$ cat config.mk
export PLATFORM = ihp-sg13g2
export DESIGN_NAME = acc_dvd_scheduler
export DESIGN_NICKNAME = d
export VERILOG_FILES = /design/src/rtl/acc_dvd_scheduler.sv
export SDC_FILE = /design/constraint.sdc
export NUM_CORES = 1
export LEC_CHECK = 0
export ABC_AREA = 1
export BUFFER_PORTS_ARGS = -buffer_cell sg13g2_buf_2
export CORE_AREA = 25 25 166 155
export CTS_BUF_LIST = sg13g2_buf_4 sg13g2_buf_8
export DETAILED_ROUTE_END_ITERATION = 10
export DIE_AREA = 0 0 191 180
export GPL_ROUTABILITY_DRIVEN = 0
export PLACE_DENSITY = 0.81
export SYNTH_ARGS = -nofsm -noshare
export SYNTH_HDL_FRONTEND = slang
export SYNTH_SLANG_ARGS = --single-unit
$ cat constraint.sdc
create_clock -name clk -period 1.95 [get_ports clk]
set_input_delay 0.585 -clock clk [delete_from_list [all_inputs] [get_ports clk]]
set_output_delay 0.585 -clock clk [all_outputs]
set_load 0.02 [all_outputs]
$ cat src/rtl/acc_dvd_scheduler.sv
// Sequencer for the shared iterative divider: buffers stream bytes, pairs them
// as (dividend, divisor), runs one division at a time and queues quotient/remainder.
module acc_dvd_scheduler #(
  parameter int WIDTH = 8,
  parameter int DEPTH = 4
) (
  input  logic             clk,
  input  logic             rst,
  input  logic             in_valid,
  input  logic [WIDTH-1:0] in_data,
  output logic             in_ready,
  input  logic             out_req,
  output logic [WIDTH-1:0] out_data,
  output logic             out_empty,
  output logic             out_full,
  output logic             dvd_start,
  output logic [WIDTH-1:0] dvd_dividend,
  output logic [WIDTH-1:0] dvd_divisor,
  input  logic             dvd_done,
  input  logic [WIDTH-1:0] dvd_quotient,
  input  logic [WIDTH-1:0] dvd_remainder,
  output logic             busy,
  output logic             dz_err
);

  localparam int AW = (DEPTH > 1) ? $clog2(DEPTH) : 1;
  localparam int CW = $clog2(DEPTH + 1);

  typedef enum logic [2:0] {
    S_IDLE, S_LOAD_A, S_LOAD_B, S_CHECK, S_ISSUE, S_WAIT, S_WR_Q, S_WR_R
  } state_t;

  state_t state, state_nxt;

  // Pointers wrap explicitly so non-power-of-two depths behave as true rings.
  function automatic logic [AW-1:0] ptr_inc(input logic [AW-1:0] p);
    return (p == AW'(DEPTH - 1)) ? '0 : p + 1'b1;
  endfunction

  logic [WIDTH-1:0] in_mem [DEPTH];
  logic [AW-1:0]    in_wr, in_rd;
  logic [CW-1:0]    in_cnt;
  logic             in_push, in_pop;

  logic [WIDTH-1:0] out_mem [DEPTH];
  logic [AW-1:0]    out_wr, out_rd;
  logic [CW-1:0]    out_cnt;
  logic             out_push, out_pop, out_room;
  logic [WIDTH-1:0] out_wdata;

  logic [WIDTH-1:0] res_q, res_r;

  assign in_ready  = (in_cnt < CW'(DEPTH));
  assign in_push   = in_valid && in_ready;
  assign out_empty = (out_cnt == '0);
  assign out_full  = (out_cnt == CW'(DEPTH));
  assign out_pop   = out_req && !out_empty;
  assign out_room  = (out_cnt <= CW'(DEPTH - 2));
  assign out_data  = out_empty ? '0 : out_mem[out_rd];

  always_ff @(posedge clk) begin
    if (rst) begin
      // NOTE: storage is cleared on reset because the block must come up with
      // all-zero buffers; the loop costs a reset mux per bit, which is accepted here.
      for (int i = 0; i < DEPTH; i++) in_mem[i] <= '0;
      in_wr  <= '0;
      in_rd  <= '0;
      in_cnt <= '0;
    end else begin
      if (in_push) begin
        in_mem[in_wr] <= in_data;
        in_wr         <= ptr_inc(in_wr);
      end
      if (in_pop) in_rd <= ptr_inc(in_rd);
      in_cnt <= in_cnt + CW'(in_push) - CW'(in_pop);
    end
  end

  always_ff @(posedge clk) begin
    if (rst) begin
      for (int i = 0; i < DEPTH; i++) out_mem[i] <= '0;
      out_wr  <= '0;
      out_rd  <= '0;
      out_cnt <= '0;
    end else begin
      if (out_push) begin
        out_mem[out_wr] <= out_wdata;
        out_wr          <= ptr_inc(out_wr);
      end
      if (out_pop) out_rd <= ptr_inc(out_rd);
      out_cnt <= out_cnt + CW'(out_push) - CW'(out_pop);
    end
  end

  always_ff @(posedge clk) begin
    if (rst) state <= S_IDLE;
    else     state <= state_nxt;
  end

  always_comb begin
    // NOTE: assigning a default first keeps every path covered, so no latch is inferred.
    state_nxt = state;
    case (state)
      S_IDLE:   if (in_cnt >= CW'(2)) state_nxt = S_LOAD_A;
      S_LOAD_A: state_nxt = S_LOAD_B;
      S_LOAD_B: state_nxt = S_CHECK;
      S_CHECK:  state_nxt = (dvd_divisor == '0) ? S_WR_Q : S_ISSUE;
      S_ISSUE:  state_nxt = S_WAIT;
      S_WAIT:   if (dvd_done) state_nxt = S_WR_Q;
      S_WR_Q:   if (out_room) state_nxt = S_WR_R;
      S_WR_R:   state_nxt = S_IDLE;
      default:  state_nxt = S_IDLE;
    endcase
  end

  always_comb begin
    in_pop    = (state == S_LOAD_A) || (state == S_LOAD_B);
    out_push  = ((state == S_WR_Q) && out_room) || (state == S_WR_R);
    out_wdata = (state == S_WR_R) ? res_r : res_q;
    dvd_start = (state == S_ISSUE);
    busy      = (state != S_IDLE);
  end

  // Operands stay put until the next LOAD, so they are stable through WR_Q.
  always_ff @(posedge clk) begin
    if (rst) begin
      dvd_dividend <= '0;
      dvd_divisor  <= '0;
      res_q        <= '0;
      res_r        <= '0;
      dz_err       <= 1'b0;
    end else begin
      // NOTE: non-blocking assignments here so every register samples pre-edge values.
      dz_err <= 1'b0;
      case (state)
        S_LOAD_A: dvd_dividend <= in_mem[in_rd];
        S_LOAD_B: dvd_divisor  <= in_mem[in_rd];
        S_CHECK: if (dvd_divisor == '0) begin
          res_q  <= '1;
          res_r  <= dvd_dividend;
          dz_err <= 1'b1;
        end
        S_WAIT: if (dvd_done) begin
          res_q <= dvd_quotient;
          res_r <= dvd_remainder;
        end
        default: ;
      endcase
    end
  end

endmodule

==> reports/qor.yml, run 1 <==
run_status:
  outcome: "finished, violations left"
  violations: "fanout limit"
detailed_routing:
  routed_wl_um: 20200
  route.metal4.wl_um: 864
  viasPerCell: 5.62
  drt-metal2-wl_um: 11400
  vias: 5032
  dr.pass1.iters: 4
  route.metal3.wl_um: 7970
  drc: 0
  ant_nets: 0
  drtIter0Drc: 343
  wl_per_cell_um: 22.6
layout:
  layout_common_cells: "o21ai_1 (128), dfrbpq_1 (118), tiehi (118)"
  drive_gt1_share_pct: 15.9
  final_area_um2: 13000
  antenna_cells: 0
  final_common_cell: "o21ai_1"
  nFillCells: 837
  syn2layout_area_growth_pct: 24.0
  final_nets: 916
sta:
  tightest_slew_ns: 0.346
  fin_skew_ns: 0.0122
  fmax_mhz: 575
  drv_slew: 0
  period_minus_slack_ns: 1.74
  setup_viol: 0
  period_share_pct: 89.2
  max-slew-margin-rel_pct: 86.2
  tns_ns: 0
  rsz0062_at_grt: "no"
  drv_fanout: 1
  whs_ns: 0.288
  final_hold_viol_count: 0
pwr:
  switchingPower_mw: 1.98
  power_density_nw_per_um2: 627
  clockPowerShare_pct: 33.4
  p_int_mw: 6.15
  ir_worst_vdd_uv: 5360
  comb_power_share_pct: 18.4
  switching_share_pct: 24.3
  p_leak_nw: 393
  seqPwrFrac_pct: 48.2
setup_path:
  worstPathRequired_ns: 1.36
  setup.worst_path.class: "flop to output pin"
  arrival_ns: 1.15
  r2r_slack_ns: 0.34
  r2r-end: "res_q[3]$_SDFFE_PP0P_"
  end_kind: "output pin"
  path_max_fanout: 6
  r2r-start: "state[1]$_SDFFE_PP0P_"
  worstSetupStartpointType: "flop"
  rr_worst_depth: 8
yosys:
  synth_seq_cells: 118
  ys_seq_area_share_pct: 55.3
  avgSynthCellArea_um2: 16.0
  synthCells: 652
  ys_warn_count: 1
  synth_cell_types: 31
  synth_area_um2: 10500
clock_network:
  cts_num_sinks: 118
  cts_buffers: 49
  cts_root_buffer: "buf_8"
  clk_pin_slew_worst_paths_ns: 0.02
  cts_setup_buffers: 0
  hold_buffers: 0
  clockBufferDepth: 3
  cts_resized: 0
  clk_latency_ns: 0.30
  cts_tree: "built"
  htreeDepth: 5
min_path:
  hold_end: "out_mem[2][5]$_SDFFCE_PN0P_"
  holdPathStages: 2
  min_from: "out_mem[2][5]$_SDFFCE_PN0P_"
  holdCritPathClass: "flop to flop"
global_route:
  grt_first_pass_wirelength_um: 31900
  grt_pass1_vias: 4991
  grt_overflow: 0
  busiest_layer: "Metal2"
  use_metal3_pct: 11.4
  antenna_found_initial: 0
  grt_max_degree: 17
  use_metal2_pct: 21.1
  track_usage_pct: 7.92
  metal4_usage_pct: 0.191
floorplanning:
  initial_core_util_pct: 58.0
  rows: 34
  fp.dieArea_um2: 34400
  tap_cells: 0
  die-height_um: 180
  ioPinCount: 59
  die_w_um: 191
  coreArea_um2: 18000
flow_run:
  maxCapViolations: 0
place:
  dp_hpwl_um: 15300
  postPlaceCellArea_um2: 11800
  portBuffers: 58
-- worst max path at each step --
stage / from / end / slack, ns / depth (start not counted)
floorplan: flop / out_data[5] / 0.52 / 6
global placement: dvd_done / res_q[3]$_SDFFE_PP0P_ / 0.38 / 7
detailed placement: rst / out_mem[2][0]$_SDFFCE_PN0P_ / 0.30 / 7
CTS: out_cnt[1]$_SDFF_PP0_ / out_data[5] / 0.20 / 6
global route: out_cnt[1]$_SDFF_PP0_ / out_data[5] / 0.09 / 6
finish: out_cnt[1]$_SDFF_PP0_ / out_data[1] / 0.21 / 6
-- kinds of logic (layout without fill, tap and decap cells) --
logic type / Yosys count / count (layout) / share of synthesized area, %
AO/OA/AOI/OAI: 212 / 212 / 18.6
XOR/XNOR: 6 / 6 / 0.833
buffers and inverters: 93 / 219 / 7.00
flip-flops: 118 / 118 / 55.3
multiplexers: 2 / 2 / 0.347
other: 1 / 118 / 0.0694
AND/OR/NAND/NOR: 220 / 220 / 17.8
-- stage by stage --
stage,instances,total power [mW],worst slack (ns),util [%]
5_1_grt,895,8.47,0.0881,71.9
3_5_place_dp,836,5.43,0.299,65.2
4_1_cts,895,8.14,0.197,71.9
2_1_floorplan,769,4.94,0.520,-
3_3_place_gp,836,5.38,0.375,65.2
6_report,895,8.13,0.210,71.9
-- flip-flops by register name, indices dropped and copies added (netlist names), named ones only --
name / flops
res_q: 8
dvd_dividend: 8
state: 3
dvd_divisor: 8
out_mem: 32
out_wr: 2
in_wr: 2
out_cnt: 3
res_r: 8
dz_err: 1
in_rd: 2
in_mem: 32
in_cnt: 3
out_rd: 2
-- layer usage --
metal	part of all wire, %	up-vias
Metal1	-	2619
Metal2	56	2280
Metal3	39	133
Metal4	4.3	0
Metal5	0	-
-- synth_stat cells --
| cell | number | share of area [%] |
|---|---|---|
| xor2_1 | 1 | 0.14 |
| buf_8 | 7 | 1.6 |
| nor2b_1 | 22 | 1.9 |
| a21o_1 | 1 | 0.12 |
| and2_1 | 1 | 0.087 |
| mux2_1 | 2 | 0.35 |
| inv_2 | 7 | 0.49 |
| and3_1 | 1 | 0.12 |
| a21oi_2 | 3 | 0.42 |
| nand4_1 | 1 | 0.10 |
| a22oi_1 | 2 | 0.21 |
| buf_2 | 4 | 0.35 |
| nand2_2 | 16 | 1.7 |
| nand2b_1 | 36 | 3.1 |
| a21oi_1 | 78 | 6.8 |
| nor3_1 | 17 | 1.5 |
| nand2_1 | 73 | 5.1 |
| xnor2_1 | 5 | 0.69 |
| nor4_1 | 1 | 0.10 |
| o21ai_1 | 128 | 11 |
| nor2_2 | 6 | 0.62 |
| inv_4 | 2 | 0.21 |
| tiehi | 1 | 0.069 |
| nor2_1 | 30 | 2.1 |
| dfrbpq_1 | 118 | 55 |
| buf_4 | 3 | 0.42 |
| nand3_1 | 13 | 1.1 |
| nor3_2 | 1 | 0.16 |
| inv_1 | 52 | 2.7 |
| or2_1 | 2 | 0.17 |
| buf_1 | 18 | 1.2 |
-- cell type report --
class / instances / area (um^2) / share of cell area, %
clock buffer: 49 / 1160 / 8.92
tie: 118 / 856 / 6.61
timing repair buffer: 99 / 824 / 6.36
sequential: 118 / 5780 / 44.6
multi-input combinational: 440 / 3930 / 30.4
inverter: 61 / 356 / 2.74
clock inverter: 10 / 54.4 / 0.420
-- power by group through the flow --
stage | clock network [mW] | registers, mW | logic (mW)
floorplan | 0 | 3.93 | 1.01
global placement | 0 | 3.93 | 1.45
detailed placement | 0 | 3.94 | 1.49
CTS | 2.73 | 3.92 | 1.50
global route | 2.86 | 3.95 | 1.66
finish | 2.72 | 3.92 | 1.50
-- worst max-delay path, stage by stage (launching register included) --
cell	delay (ns)
dfrbpq_1	0.23
nor2_1	0.12
nand2_1	0.07
inv_1	0.11
buf_1	0.16
a21oi_1	0.06
buf_2	0.11
No activity file was read; power rests on OpenSTA's default activity.
==> inputs of run 2 (changes only) <==
--- a/config.mk
+++ b/config.mk
@@ -7,12 +7,12 @@
 export LEC_CHECK = 0
 export ABC_AREA = 1
 export BUFFER_PORTS_ARGS = -buffer_cell sg13g2_buf_2
-export CORE_AREA = 25 25 166 155
+export CORE_AREA = 25 25 173 161
 export CTS_BUF_LIST = sg13g2_buf_4 sg13g2_buf_8
 export DETAILED_ROUTE_END_ITERATION = 10
-export DIE_AREA = 0 0 191 180
+export DIE_AREA = 0 0 198 186
 export GPL_ROUTABILITY_DRIVEN = 0
-export PLACE_DENSITY = 0.81
+export PLACE_DENSITY = 0.78
 export SYNTH_ARGS = -nofsm -noshare
 export SYNTH_HDL_FRONTEND = slang
 export SYNTH_SLANG_ARGS = --single-unit
==> constraint.sdc (replaced) <==
create_clock -name clk -period 1.45 [get_ports clk]
set_input_delay 0.435 -clock clk [delete_from_list [all_inputs] [get_ports clk]]
set_output_delay 0.435 -clock clk [all_outputs]
set_load 0.02 [all_outputs]
==> run 2 against run 1 <==
Against the previous run:
- core utilization down 4.1 points
- worst setup slack got worse by 0.18 ns
- sequential power is 35% higher
- the flow still finishes with violations (fanout limit)
- hold slack improved by 0.0022 ns
- count of clock-buffer cells in the layout did not move
- global-route usage about the same
- sequential cell count did not move
- cell area up 2.1%
==> reports/qor.yml, run 2 (synthesized netlist as in run 1, its figures left out) <==
global_route:
  grt_pass1_vias: 5200  # +4.2%
  grt_max_degree: 17  # unchanged
  grt_first_pass_wirelength_um: 33400  # +4.6%
  track_usage_pct: 7.88  # -0.043 points
  antenna_found_initial: 0  # unchanged
  grt_overflow: 0  # unchanged
place:
  portBuffers: 58  # unchanged
  postPlaceCellArea_um2: 11900  # +0.90%
  dpl.cell_count: 845  # +1.1%
  dp_hpwl_um: 15900  # +3.8%
layout:
  final_cell_count_no_fill: 907  # +1.3%
  layout_top_registers: "in_mem x32, out_mem x32"
  final_nets: 928  # +1.3%
  nFillCells: 931  # +11%
  utilization_pct: 67.9  # -4.1 points
  drive_gt1_share_pct: 19.2  # +3.3 points
  final_area_um2: 13200  # +2.1%
  multi_input_area_um2: 3970  # +1.0%
  final_common_cell: "o21ai_1"
  regArea_um2: 5790  # +0.16%
  syn2layout_area_growth_pct: 26.6
  layout_common_cells: "o21ai_1 (128), tiehi (118), dfrbpq_1 (113)"
  antenna_cells: 0  # unchanged
floorplanning:
  die_w_um: 198  # +3.7%
  fp.dieArea_um2: 36800  # +7.1%
  initial_core_util_pct: 53.6  # -4.4 points
  die-height_um: 186  # +3.3%
  rows: 35  # +2.9%
  tap_cells: 0  # unchanged
  coreArea_um2: 19500  # +8.2%
  ioPinCount: 59  # unchanged
setup_path:
  end_kind: "output pin"
  path_max_fanout: 6  # unchanged
  rr_worst_depth: 8  # unchanged
  arrival_ns: 0.99  # -0.16 ns
  worstSetupStartpointType: "flop"
  worstPathRequired_ns: 1.02  # -0.34 ns
  r2r_slack_ns: 0.11  # -0.23 ns
  r2r-start: "state[1]$_SDFFE_PP0P_"
  r2r-end: "out_mem[2][2]$_SDFFCE_PN0P_"
  setup.worst_path.class: "flop to output pin"
run_status:
  violations: "fanout limit"
  outcome: "finished, violations left"
sta:
  setup_viol: 0  # unchanged
  max-slew-margin-rel_pct: 88.8  # +2.6 points
  tightest_slew_ns: 0.281  # -0.0656 ns
  fmax_mhz: 704
  rsz0062_at_grt: "yes"
  drv_slew: 0  # unchanged
  drv_fanout: 1  # unchanged
  fin_skew_ns: 0.00732  # -0.00493 ns
  period_minus_slack_ns: 1.42
  period_share_pct: 98.0
  final_hold_viol_count: 0  # unchanged
  tns_ns: 0  # unchanged
detailed_routing:
  drtIter0Drc: 248  # -28%
  drt-metal2-wl_um: 11400  # +0.39%
  viasPerCell: 5.64  # +0.25%
  route.metal3.wl_um: 8620  # +8.1%
  routed_wl_um: 21000  # +4.0%
  drc: 0  # unchanged
  route.metal4.wl_um: 939  # +8.7%
  dr.pass1.iters: 5  # +1
  dr.max_layer_used: "Metal5"
  wl_per_cell_um: 23.2  # +2.6%
  ant_nets: 0  # unchanged
  vias: 5112  # +1.6%
clock_network:
  htreeDepth: 5  # unchanged
  clk_pin_slew_worst_paths_ns: 0.02  # about the same
  cts_tree: "built"
  hold_buffers: 0  # unchanged
  cts_num_sinks: 118  # unchanged
  clockBufferDepth: 3  # unchanged
  cts_root_buffer: "buf_8"
  clk_latency_ns: 0.30  # about the same
  cts_buffers: 49  # unchanged
pwr:
  power_density_nw_per_um2: 839  # +34%
  power_mw: 11.1  # +37%
  p_leak_nw: 477  # +21%
  ir_worst_vdd_uv: 18100  # +240%
min_path:
  holdCritPathClass: "flop to flop"
  hold_end: "out_mem[0][2]$_SDFFCE_PN0P_"
  holdPathStages: 2  # unchanged
  min_from: "out_mem[0][2]$_SDFFCE_PN0P_"
flow_run:
  maxCapViolations: 0  # unchanged
run 2: per-stage QoR:
step	hold WS [ns]	setup WS, ns
3_5_place_dp	0.281	0.0466
6_report	0.290	0.0288
5_1_grt	0.301	-0.0614
3_3_place_gp	0.277	0.0828
4_1_cts	0.288	0.00113
2_1_floorplan	0.266	0.170
run 2: power by group:
part | internal, mW | switching [mW] | total, mW
Clock | 2.49 | 1.16 | 3.65
Sequential | 5.04 | 0.254 | 5.30
Combinational | 0.848 | 1.30 | 2.15
run 2: critical path, cell delays in order, from the launching register on:
cell	delay, ns
dfrbpq_2	0.20
inv_4	0.05
buf_2	0.10
nand2b_1	0.06
nand3_1	0.09
a21oi_1	0.09
buf_2	0.12
run 2: how the worst max path moves through the flow:
| stage | to | slack (ns) | cells after the start |
|---|---|---|---|
| 2_1_floorplan | out_data[5] | 0.17 | 6 |
| 3_3_place_gp | out_cnt[2]$_SDFF_PP0_ | 0.08 | 9 |
| 3_5_place_dp | out_cnt[2]$_SDFF_PP0_ | 0.05 | 9 |
| 4_1_cts | out_data[1] | 0.001 | 6 |
| 5_1_grt | out_data[3] | -0.06 | 6 |
| 6_report | out_data[1] | 0.03 | 6 |
run 2: what timing repair did:
| item | CTS | global route |
|---|---|---|
| setup endpoints to repair | 9 | 25 |
| setup buffers | 0 | 3 |
| resized for setup | 27 | 8 |
| pin swaps | 2 | 2 |
run 2: layout make-up:
cell class | count | area share (%)
Clock inverter | 10 | 0.411
Timing Repair Buffer | 111 | 7.83
Sequential cell | 118 | 43.7
Inverter | 61 | 2.80
Clock buffer | 49 | 8.73
Multi-Input combinational cell | 440 | 30.0
Tie cell | 118 | 6.47
run 2: per-layer routing:
layer | vias up | global-route usage, %
Metal5 | - | 0
Metal4 | 7 | 0.0612
Metal3 | 153 | 11.4
Metal2 | 2311 | 21.2
Metal1 | 2641 | -
